==> src/rtl/bpsk_tx_pkg.sv <==
// bpsk_tx_pkg: shared types and elaboration-time helpers for the BPSK transmitter
package bpsk_tx_pkg;
  typedef enum logic [2:0] {IDLE, PREAMBLE, SYNC, PAYLOAD, TAIL} state_t;
  localparam logic [7:0] SYNC_WORD_DEF = 8'hA5;
  function automatic int cnt_w(input int n);
    return (n <= 2) ? 1 : $clog2(n);
  endfunction
  function automatic int sine_sample(input int k, input int n, input int dw);
    real a;
    a = real'((1 << (dw - 1)) - 1);
    return int'(a * $sin(6.283185307179586 * real'(k) / real'(n)));
  endfunction
endpackage

==> src/rtl/carrier_lut.sv <==
// carrier_lut: combinational sine ROM, one signed sample per phase index
module carrier_lut import bpsk_tx_pkg::*; #(
  parameter int DATA_WIDTH = 12,
  parameter int SAMPLES_PER_CYCLE = 16
) (
  input  logic [$clog2(SAMPLES_PER_CYCLE)-1:0] phase,
  output logic signed [DATA_WIDTH-1:0] sample
);
  logic signed [DATA_WIDTH-1:0] rom [SAMPLES_PER_CYCLE];
  for (genvar k = 0; k < SAMPLES_PER_CYCLE; k++) begin : g_rom
    assign rom[k] = DATA_WIDTH'(sine_sample(k, SAMPLES_PER_CYCLE, DATA_WIDTH));
  end
  assign sample = rom[phase];
endmodule

==> src/rtl/signal_modulator.sv <==
// signal_modulator: BPSK framer/modulator (preamble, sync, payload, tail) driving an offset-binary DAC
module signal_modulator import bpsk_tx_pkg::*; #(
  parameter int DATA_WIDTH = 12,
  parameter int PACKET_WIDTH = 4,
  parameter int SAMPLES_PER_CYCLE = 16,
  parameter int CYCLES_PER_BIT = 4,
  parameter int PREAMBLE_BITS = 16,
  parameter logic [7:0] SYNC_WORD = SYNC_WORD_DEF
) (
  input  logic clk,
  input  logic rst_n,
  input  logic sample_tick,
  input  logic [PACKET_WIDTH*8-1:0] packet,
  input  logic packet_valid,
  output logic packet_ready,
  output logic busy,
  output logic done,
  output logic bit_out,
  output logic [DATA_WIDTH-1:0] sample_out
);
  localparam int PHW = $clog2(SAMPLES_PER_CYCLE);
  localparam int CW = cnt_w(CYCLES_PER_BIT);
  localparam int NB = PACKET_WIDTH * 8;
  localparam int BW = cnt_w(PREAMBLE_BITS + 8 + NB);
  localparam logic [DATA_WIDTH-1:0] MID = {1'b1, {(DATA_WIDTH-1){1'b0}}};
  state_t state, state_nxt;
  logic [PHW-1:0] phase;
  logic [CW-1:0] cyc;
  logic [BW-1:0] bit_cnt, bit_len;
  logic [NB+7:0] sr;
  logic cur_bit, bit_end, last;
  logic signed [DATA_WIDTH-1:0] s;
  logic [DATA_WIDTH-1:0] s_u;
  carrier_lut #(.DATA_WIDTH(DATA_WIDTH), .SAMPLES_PER_CYCLE(SAMPLES_PER_CYCLE)) u_lut (
    .phase(phase),
    .sample(s)
  );
  assign s_u = s;
  assign bit_end = sample_tick && state != IDLE && phase == '1 && cyc == CW'(CYCLES_PER_BIT - 1);
  assign bit_len = state == PREAMBLE ? BW'(PREAMBLE_BITS) : state == SYNC ? BW'(8) :
                   state == PAYLOAD ? BW'(NB) : BW'(1);
  assign last = bit_end && bit_cnt == bit_len - 1'b1;
  assign bit_out = cur_bit;
  always_ff @(posedge clk or negedge rst_n)
    if (!rst_n) state <= IDLE;
    else state <= state_nxt;
  always_comb begin
    state_nxt = state;
    if (state == IDLE && packet_valid) state_nxt = PREAMBLE;
    else if (last) state_nxt = state == PREAMBLE ? SYNC : state == SYNC ? PAYLOAD :
                               state == PAYLOAD ? TAIL : IDLE;
  end
  always_comb begin
    packet_ready = state == IDLE;
    busy = state != IDLE;
    done = state == TAIL && last;
  end
  // sync word and payload share one shift register, so both just shift out MSB first
  always_ff @(posedge clk or negedge rst_n)
    if (!rst_n) begin
      phase <= '0;
      cyc <= '0;
      bit_cnt <= '0;
      sr <= '0;
      cur_bit <= 1'b0;
      sample_out <= MID;
    end else if (state == IDLE) begin
      if (packet_valid) begin
        phase <= '0;
        cyc <= '0;
        bit_cnt <= '0;
        sr <= {SYNC_WORD, packet};
        cur_bit <= 1'b1;
      end
    end else if (sample_tick) begin
      sample_out <= state == TAIL ? MID : cur_bit ? MID + s_u : MID - s_u;
      phase <= phase + 1'b1;
      if (phase == '1) cyc <= bit_end ? '0 : cyc + 1'b1;
      if (bit_end) begin
        bit_cnt <= last ? '0 : bit_cnt + 1'b1;
        if (state == PREAMBLE && !last) cur_bit <= ~cur_bit;
        else if (state == TAIL || (state == PAYLOAD && last)) cur_bit <= 1'b0;
        else begin
          cur_bit <= sr[NB+7];
          sr <= sr << 1;
        end
      end
    end
endmodule

==> config.mk <==
export PLATFORM = ihp-sg13g2
export DESIGN_NAME = signal_modulator
export DESIGN_NICKNAME = d
export VERILOG_FILES = /design/src/rtl/bpsk_tx_pkg.sv /design/src/rtl/carrier_lut.sv /design/src/rtl/signal_modulator.sv
export SDC_FILE = /design/constraint.sdc
export NUM_CORES = 1
export LEC_CHECK = 0
export BUFFER_PORTS_ARGS = -buffer_cell sg13g2_buf_2
export CORE_MARGIN = 22
export CORE_UTILIZATION = 55
export CTS_CLUSTER_SIZE = 8
export DETAILED_ROUTE_END_ITERATION = 8
export PLACE_DENSITY = 0.88
export RECOVER_POWER = 50
export SLEW_MARGIN = 5
export SYNTH_ARGS = -nofsm -noshare
export SYNTH_HDL_FRONTEND = slang
export SYNTH_SLANG_ARGS = --single-unit
==> constraint.sdc <==
create_clock -name clk -period 4.6 [get_ports clk]
set_input_delay 0.69 -clock clk [delete_from_list [all_inputs] [get_ports clk]]
set_output_delay 0.69 -clock clk [all_outputs]
set_load 0.02 [all_outputs]
# After elaboration in Yosys (flattened, before gate mapping)
# Memories as Yosys holds them, arrays and structs flattened.
# Cells that the tools add are included.
# Widths: inputs -> output; s select.
[word_totals] reg_bits=68 romBits=192 wordCells=86 mem_count=1
[op_classes] n_addsub=6 magnitude_cmp=1 n_eq_ne=10 muxes=37 bitwise=3 n_reduce_logical=21
[memory_table] memory="(name not given)" words=16 width=12 rd=1 rd_ports_with_merged_regs=0 write_ports=0 line="carrier_lut.sv:13" text="assign sample = rom[phase];"
[ops] operator="$mux 40" n=6
[ops] operator="$mux 12" n=4
[ops] operator="$mux 6" n=8
[ops] operator="$mux 3" n=5
[ops] operator="$add 12x12->12 const A" n=1
[ops] operator="$mux 4" n=3
[ops] operator="$sub 12x12->12 const A" n=1
[ops] operator="$mux 2" n=5
[ops] operator="$logic_and 1x1->1" n=8
[ops] operator="$reduce_bool 2->1" n=4
[ops] operator="$add 6x1->6 const B" n=1
[ops] operator="$eq 3x2->1 const B" n=2
[ops] operator="$eq 6x6->1" n=1
[ops] operator="$mux 1" n=6
[ops] operator="$ne 2x2->1 const B" n=3
[ops] operator="$reduce_and 3->1" n=2
[ops] operator="$sub 6x1->6 const B" n=1
[ops] operator="$ge 5x5->1 const B" n=1
[ops] operator="$not 4->5" n=1
[ops] operator="$reduce_and 5->1" n=1
[ops] operator="$add 4x1->4 const B" n=1
[ops] operator="$eq 4x4->1 const B" n=1
[ops] operator="$reduce_and 2->1" n=2
[ops] operator="$eq 3x1->1 const B" n=1
[ops] operator="8 further kinds" n=9

# Logic depth before layout (Yosys ltp)
# Gate-level depths: netlist of the first run.
[logic_depth] ltp_word=14 mapped_depth=9 depth_no_buf=6

# By module
# Synthesis of the first run repeated with hierarchy kept, for this count alone.
[unflattened] cells_unflattened=364 hier_area_um2=6829.1
[by_module_without_submodules] mod="signal_modulator" n_inst=1 cells_per_inst=320 area_each_um2=6306.6
[by_module_without_submodules] mod="carrier_lut" n_inst=1 cells_per_inst=44 area_each_um2=522.5

# Least setup slack after synthesis of the first run
# No wires, ideal clock.
[synth_path] kind="input to output" from="input sample_tick" to="output done" arrival_time_ns=1.546 required_ns=3.910 slack_ns=2.364 cell_stages=5 n_path_buf=0 cell_sequence="inv_1 -> nor3_2 -> nand4_1 -> nand2b_2 -> nor4_1"
[synth_between] elab_chain_len=5
[synth_rtl] element="from (decl)" line="signal_modulator.sv:12" text="input logic sample_tick,"
[synth_rtl] element="$logic_and 1x1->1 (3 in a row)" line="signal_modulator.sv:39" text="assign bit_end = sample_tick && state != IDLE && phase == '1 && cyc == CW'(CYCLES_PER_BIT - 1);"
[synth_rtl] element="$logic_and 1x1->1" line="signal_modulator.sv:42" text="assign last = bit_end && bit_cnt == bit_len - 1'b1;"
[synth_rtl] element="$logic_and 1x1->1" line="signal_modulator.sv:56" text="done = state == TAIL && last;"
[synth_rtl] element="to (decl)" line="signal_modulator.sv:17" text="output logic done,"
# No other way between the ends.

# Worst setup path in the final report of the first run
[layout_path] from="register state[0]" to="output done"
[layout_between] elab_chain_len=8
[layout_rtl] element="from (decl)" line="signal_modulator.sv:26" text="state_t state, state_nxt;"
[layout_rtl] element="from (signal assigned)" line="signal_modulator.sv:46" text="else state <= state_nxt;"
[layout_rtl] element="$eq 3x2->1" line="signal_modulator.sv:41" text="state == PAYLOAD ? BW'(NB) : BW'(1);"
[layout_rtl] element="$mux 6" line="signal_modulator.sv:41"
[layout_rtl] element="$mux 6 (2 in a row)" line="signal_modulator.sv:40" text="assign bit_len = state == PREAMBLE ? BW'(PREAMBLE_BITS) : state == SYNC ? BW'(8) :"
[layout_rtl] element="$sub 6x1->6" line="signal_modulator.sv:42"
[layout_rtl] element="$eq 6x6->1" line="signal_modulator.sv:42"
[layout_rtl] element="$logic_and 1x1->1" line="signal_modulator.sv:42"
[layout_rtl] element="$logic_and 1x1->1 *" line="signal_modulator.sv:56"
# Every way passes the cells marked *; elsewhere a longest branch is shown, timed or not.

==> results of run 1 <==
[layer usage]
layer / global-route usage (%) / vias to the layer above / wire, um
Metal1: - / 1352 / -
Metal3: 9.91 / 63 / 4410
Metal5: 0 / - / 0
Metal4: 0 / 0 / 302
Metal2: 17.6 / 1149 / 5610
[power groups by stage]
stage | registers, uW | logic (uW) | clock network (uW)
floorplan | 1090 | 283 | 0
global placement | 1090 | 368 | 0
detailed placement | 1100 | 385 | 0
CTS | 1090 | 387 | 442
global route | 1100 | 411 | 466
finish | 1090 | 375 | 435
[area by class of cell]
type                    count  share of cell area [%]
flip-flops and latches     66                    45.7
multi-input cells         216                    36.6
repair buffers             82                    9.36
clock buffers              17                    5.54
inverters                  22                    1.69
clock inverters            14                    1.08
[critical path: stages, from the launching register on]
cell,delay (ps)
dfrbpq_1,250
buf_1,150
nor3_1,160
nor3_2,190
nand4_1,310
nand2b_2,250
nor4_1,170
buf_2,150
[flip-flops by register name, indices dropped and copies added (netlist names)]
signal,flops
bit_cnt,6
bit_out,1
phase,4
sample_out,10
state,3
cyc,2
sr,40
[worst paths after layout]
path                            slack [ps]     startpoint  cells after the start            end
worst max-delay path                  1950       state[0]                      7           done
worst min-delay path                   280  sample_out[4]                      2  sample_out[4]
worst max register to register        2330       state[0]                      8         sr[14]
worst min register to register         280  sample_out[4]                      2  sample_out[4]
max in group asynchronous             3040          rst_n                      5  sample_out[0]
min in group asynchronous              640          rst_n                      1          sr[3]
[per-stage QoR]
stage,power [uW],cells
finish,1900,417
global route,1980,417
CTS,1920,417
detailed placement,1480,386
global placement,1460,386
floorplan,1380,323
[cells in the final DEF (no fill, tap or decap), types with 10 or more instances in the layout]
| master | synthesis | final |
|---|---|---|
| nor2_1 | 20 | 20 |
| dfrbpq_1 | 66 | 66 |
| mux2_1 | 62 | 62 |
| buf_8 | 2 | 16 |
| inv_1 | 22 | 36 |
| o21ai_1 | 31 | 31 |
| nand2_1 | 21 | 21 |
| a21oi_1 | 11 | 11 |
| buf_2 | 2 | 37 |
| buf_1 | 11 | 45 |
| nand3_1 | 10 | 10 |
[kinds of logic after synthesis]
group / Yosys count / synth area share, %
compound gates: 59 / 9.50
xor+xnor: 7 / 1.63
buf+inv: 41 / 6.65
flops: 66 / 51.8
mux: 62 / 18.0
simple gates: 88 / 12.4
==> results.toml, run 1 <==
[sta]
period_needed_ps = 2650
fmax_mhz = 378
worst_pin_slew_ps = 562
skew_ps = 2.91
slew_viol_final = 0
setup_viol = 0
rsz0062_at_grt = "false"
fin_hold_ws_ps = 281
slew_headroom_pct = 77.6
setup_slack_ps = 1950
period_share_pct = 57.6
drv_fanout = 1
finalSetupTns_ps = 0
hold_violations = 0

[finish]
n_fill_cell = 556
layout.nets = 441
antenna_cells = 0
drive_gt1_share_pct = 13.7
multiInputGateArea_um2 = 2590
area_delta_synth_final_pct = 13.2
seq_area_um2 = 3230
utilization_pct = 63.0
final_cell_area_um2 = 7070

[clocking]
clock_path_buffers = 2
tritoncts = "done"
cts_sinks = 66
path_clk_slew_ps = 30
postCtsHoldBufs = 0
root_buffer = "buf_4"
cts_htree_levels = 4
postCtsSetupBuffers = 0
cts_buffers = 17
post_cts_resized = 0
insertion_delay_ps = 330

[outcome]
outcome = "finished with violations"
violations = "max-fanout violations"

[synthesis]
synthCells = 323
synth_nets = 359
synth_flop_cell = "dfrbpq_1"
syn_area_um2 = 6250
synth_area_leaders = "dfrbpq_1 (52%), mux2_1 (18%), o21ai_1 (4.5%)"
avgSynthCellArea_um2 = 19.3
synth_commonest_cells = "dfrbpq_1 (66), mux2_1 (62), o21ai_1 (31)"
ys_seq_area_share_pct = 51.8
synth.most_common_cell = "dfrbpq_1"
yosys.area.top_type = "dfrbpq_1"
synth.distinct_cells = 29
yosysTopAreaCellShare_pct = 51.8
ys_seq_elements = 66
ys_warn_count = 1

[floorplanning]
n_tap_cell = 0
die_x_um = 151
die_h_um = 151
core_um2 = 11200
die_area_um2 = 22700
start_util_pct = 55.6
io_pins = 52
fp-row-count = 28

[worst_setup_path]
crit_path_end_kind = "output port"
critPathMaxFanout = 8
critPathKind = "flop to output port"
start_kind = "flop"
cp.required_ps = 3910
arrival_ps = 1960

[placed_design]
post-place-ws_ps = 2100
dpl.hpwl_um = 8020
place.port_buffers = 51
gp_congestion = 0.510
placed_area_um2 = 6640

[power]
p_clk_share_pct = 23.0
powerDensity_nw_per_um2 = 268
combPwrFrac_pct = 19.8
irDropWorstVdd_v = 0.00324
switching_share_pct = 21.5
intPower_uw = 1490
power.switching_uw = 408
pwr-share-seq_pct = 57.3
p_leak_uw = 0.304

[routing]
drc = 0
firstDrtPassIters = 4
drtIter0Drc = 212
routed_wl_um = 10300
vias_per_cell = 6.15
via_count = 2564
antenna_left = 0
post_drt_wl_per_cell_um = 24.7

[run]
cap_violations = 0

[global_route]
antenna_found_initial = 0
gr-usage-all-layers_pct = 6.64
grt_pass1_wl_um = 16400
grt_pass1_vias = 2678
grt_max_degree = 17
gr-total-overflow = 0

[min_path]
min_path_type = "flop to flop"
Power figures use the tool's default switching activity.
==> run 2, diff against run 1 <==
==> constraint.sdc (replaced) <==
create_clock -name clk -period 2.6 [get_ports clk]
set_input_delay 0.39 -clock clk [delete_from_list [all_inputs] [get_ports clk]]
set_output_delay 0.39 -clock clk [all_outputs]
set_load 0.02 [all_outputs]
==> run 2 against run 1 <==
The flow still finishes with violations (max-fanout violations). Core utilization is 0.29 points higher. Via count grew 2.1%. Wire length grew 5.2%. Die area did not move. Sequential cell count is the same. Critical path depth up 1. Combinational power up 78%. Non-clock buffer count increased by 2. Clock power up 77%. Critical endpoint unchanged. Largest cell class unchanged. Highest routed layer unchanged.
==> results.toml, run 2 (same netlist as run 1, synthesis figures left out) <==
[outcome]
outcome = "finished with violations"
violations = "max-fanout violations"

[finish]
area_delta_synth_final_pct = 13.8
drive_gt1_share_pct = 15.3
largest_reg_flops = 40
antenna_cells = 0
top_regs = "sr x40, sample_out x10, bit_cnt x6"
regMostFlops = "sr"
layout_common_cells = "dfrbpq_1 (66), mux2_1 (62), buf_2 (43)"
layout.nets = 443
final_common_cell = "dfrbpq_1"
finalNonFillerCells = 419

[routing]
via_count = 2617
routed_wl_um = 10800
vias_per_cell = 6.25
drtIter0Drc = 199
drc = 0
firstDrtPassIters = 4
antenna_left = 0
post_drt_wl_per_cell_um = 25.9

[power]
p_leak_uw = 0.300
p_total_uw = 3370
powerDensity_nw_per_um2 = 475
irDropWorstVdd_v = 0.00608

[floorplanning]
start_util_pct = 55.6
core_um2 = 11200
die_area_um2 = 22700
fp-row-count = 28
die_h_um = 151
io_pins = 52
n_tap_cell = 0
die_x_um = 151

[placed_design]
dpl.hpwl_um = 8220
dp.cells = 388
gp_congestion = 0.511
place.port_buffers = 51

[clocking]
post_cts_resized = 0
clock_path_buffers = 2
root_buffer = "buf_4"
tritoncts = "done"
postCtsSetupBuffers = 0
postCtsHoldBufs = 0
cts_sinks = 66
insertion_delay_ps = 330
cts_htree_levels = 4
cts_buffers = 17
path_clk_slew_ps = 30

[worst_setup_path]
critical_path.max_stage_delay_ps = 330
critPathMaxFanout = 8
critPathBufInv = 3
reg2reg_slack_ps = 510
critPathMostFrequentCell = "buf_1"
crit_path_end_kind = "output port"
crit_chain = "buf_1, buf_1, or2_1, a21o_1, a221oi_1, nand2b_2, nor4_1, buf_2"
arrival_ps = 1940
critPathKind = "flop to output port"
cpLargestDelayFamily = "simple AND/OR/NAND/NOR gates"
slowest_stage = "a221oi_1"
start_kind = "flop"
cp.required_ps = 2210

[sta]
finalSetupTns_ps = 0
rsz0062_at_grt = "false"
period_share_pct = 89.6
slew_headroom_pct = 85.5
skew_ps = 3.03
setup_viol = 0
slew_viol_final = 0
period_needed_ps = 2330
fmax_mhz = 429
worst_pin_slew_ps = 364
hold_violations = 0
drv_fanout = 1
fin_hold_ws_ps = 228

[global_route]
grt_pass1_wl_um = 17100
antenna_found_initial = 0
gr-usage-all-layers_pct = 6.91
grt_pass1_vias = 2662
gr-total-overflow = 0
grt_max_degree = 17

[min_path]
min_path_type = "primary input to flop"

[run]
cap_violations = 0
[run 2: cell types whose count changed in the layout (fill, tap and decap cells not counted)]
| cell | previous run | this run |
|---|---|---|
| nor3_1 | 6 | 5 |
| buf_1 | 45 | 41 |
| buf_2 | 37 | 43 |
| nor3_2 | 1 | 2 |
[run 2: final cells by class]
| cell class | instances | area (um^2) |
|---|---|---|
| sequential | 66 | 3230 |
| multi-input combinational | 216 | 2600 |
| inverter | 22 | 120 |
| timing repair buffer | 84 | 688 |
| clock inverter | 14 | 76.2 |
| fill | 573 | 4120 |
| clock buffer | 17 | 392 |
[run 2: worst min-delay path, delay by kind of cell]
family / cells / cell delay, ps
buffers and inverters: 1 / 60
AND/OR/NAND/NOR: 1 / 30
AO/OA/AOI/OAI: 1 / 40
[run 2: power by group]
| group | internal (uW) | switching (uW) |
|---|---|---|
| registers | 1800 | 132 |
| clock network | 479 | 292 |
| logic | 359 | 308 |
| total | 2640 | 733 |
[run 2: worst paths after layout]
kind                               start  cells after the start              to
max                             state[0]                      8            done
max reg2reg                     state[0]                      9          sr[30]
max in group asynchronous          rst_n                      4  sample_out[11]
min                            packet[0]                      3           sr[0]
min reg2reg                sample_out[2]                      2   sample_out[2]
min in group asynchronous          rst_n                      1          sr[39]
[run 2: metal layers]
| metal | wire (um) | global-route usage (%) | vias to the layer above | part of all wire [%] |
|---|---|---|---|---|
| Metal3 | 4440 | 9.93 | 67 | 41 |
| Metal5 | 0 | 0 | - | 0 |
| Metal1 | - | - | 1361 | - |
| Metal4 | 341 | 0 | 0 | 3.1 |
| Metal2 | 6060 | 18.8 | 1189 | 56 |
[run 2: through the flow]
| stage | setup WS (ps) | area [um^2] | utilization (%) |
|---|---|---|---|
| 2_1_floorplan | 880 | 6250 | - |
| 3_3_place_gp | 644 | 6650 | 59.3 |
| 3_5_place_dp | 517 | 6650 | 59.3 |
| 4_1_cts | 276 | 7120 | 63.4 |
| 5_1_grt | 118 | 7110 | 63.3 |
| 6_report | 270 | 7110 | 63.3 |
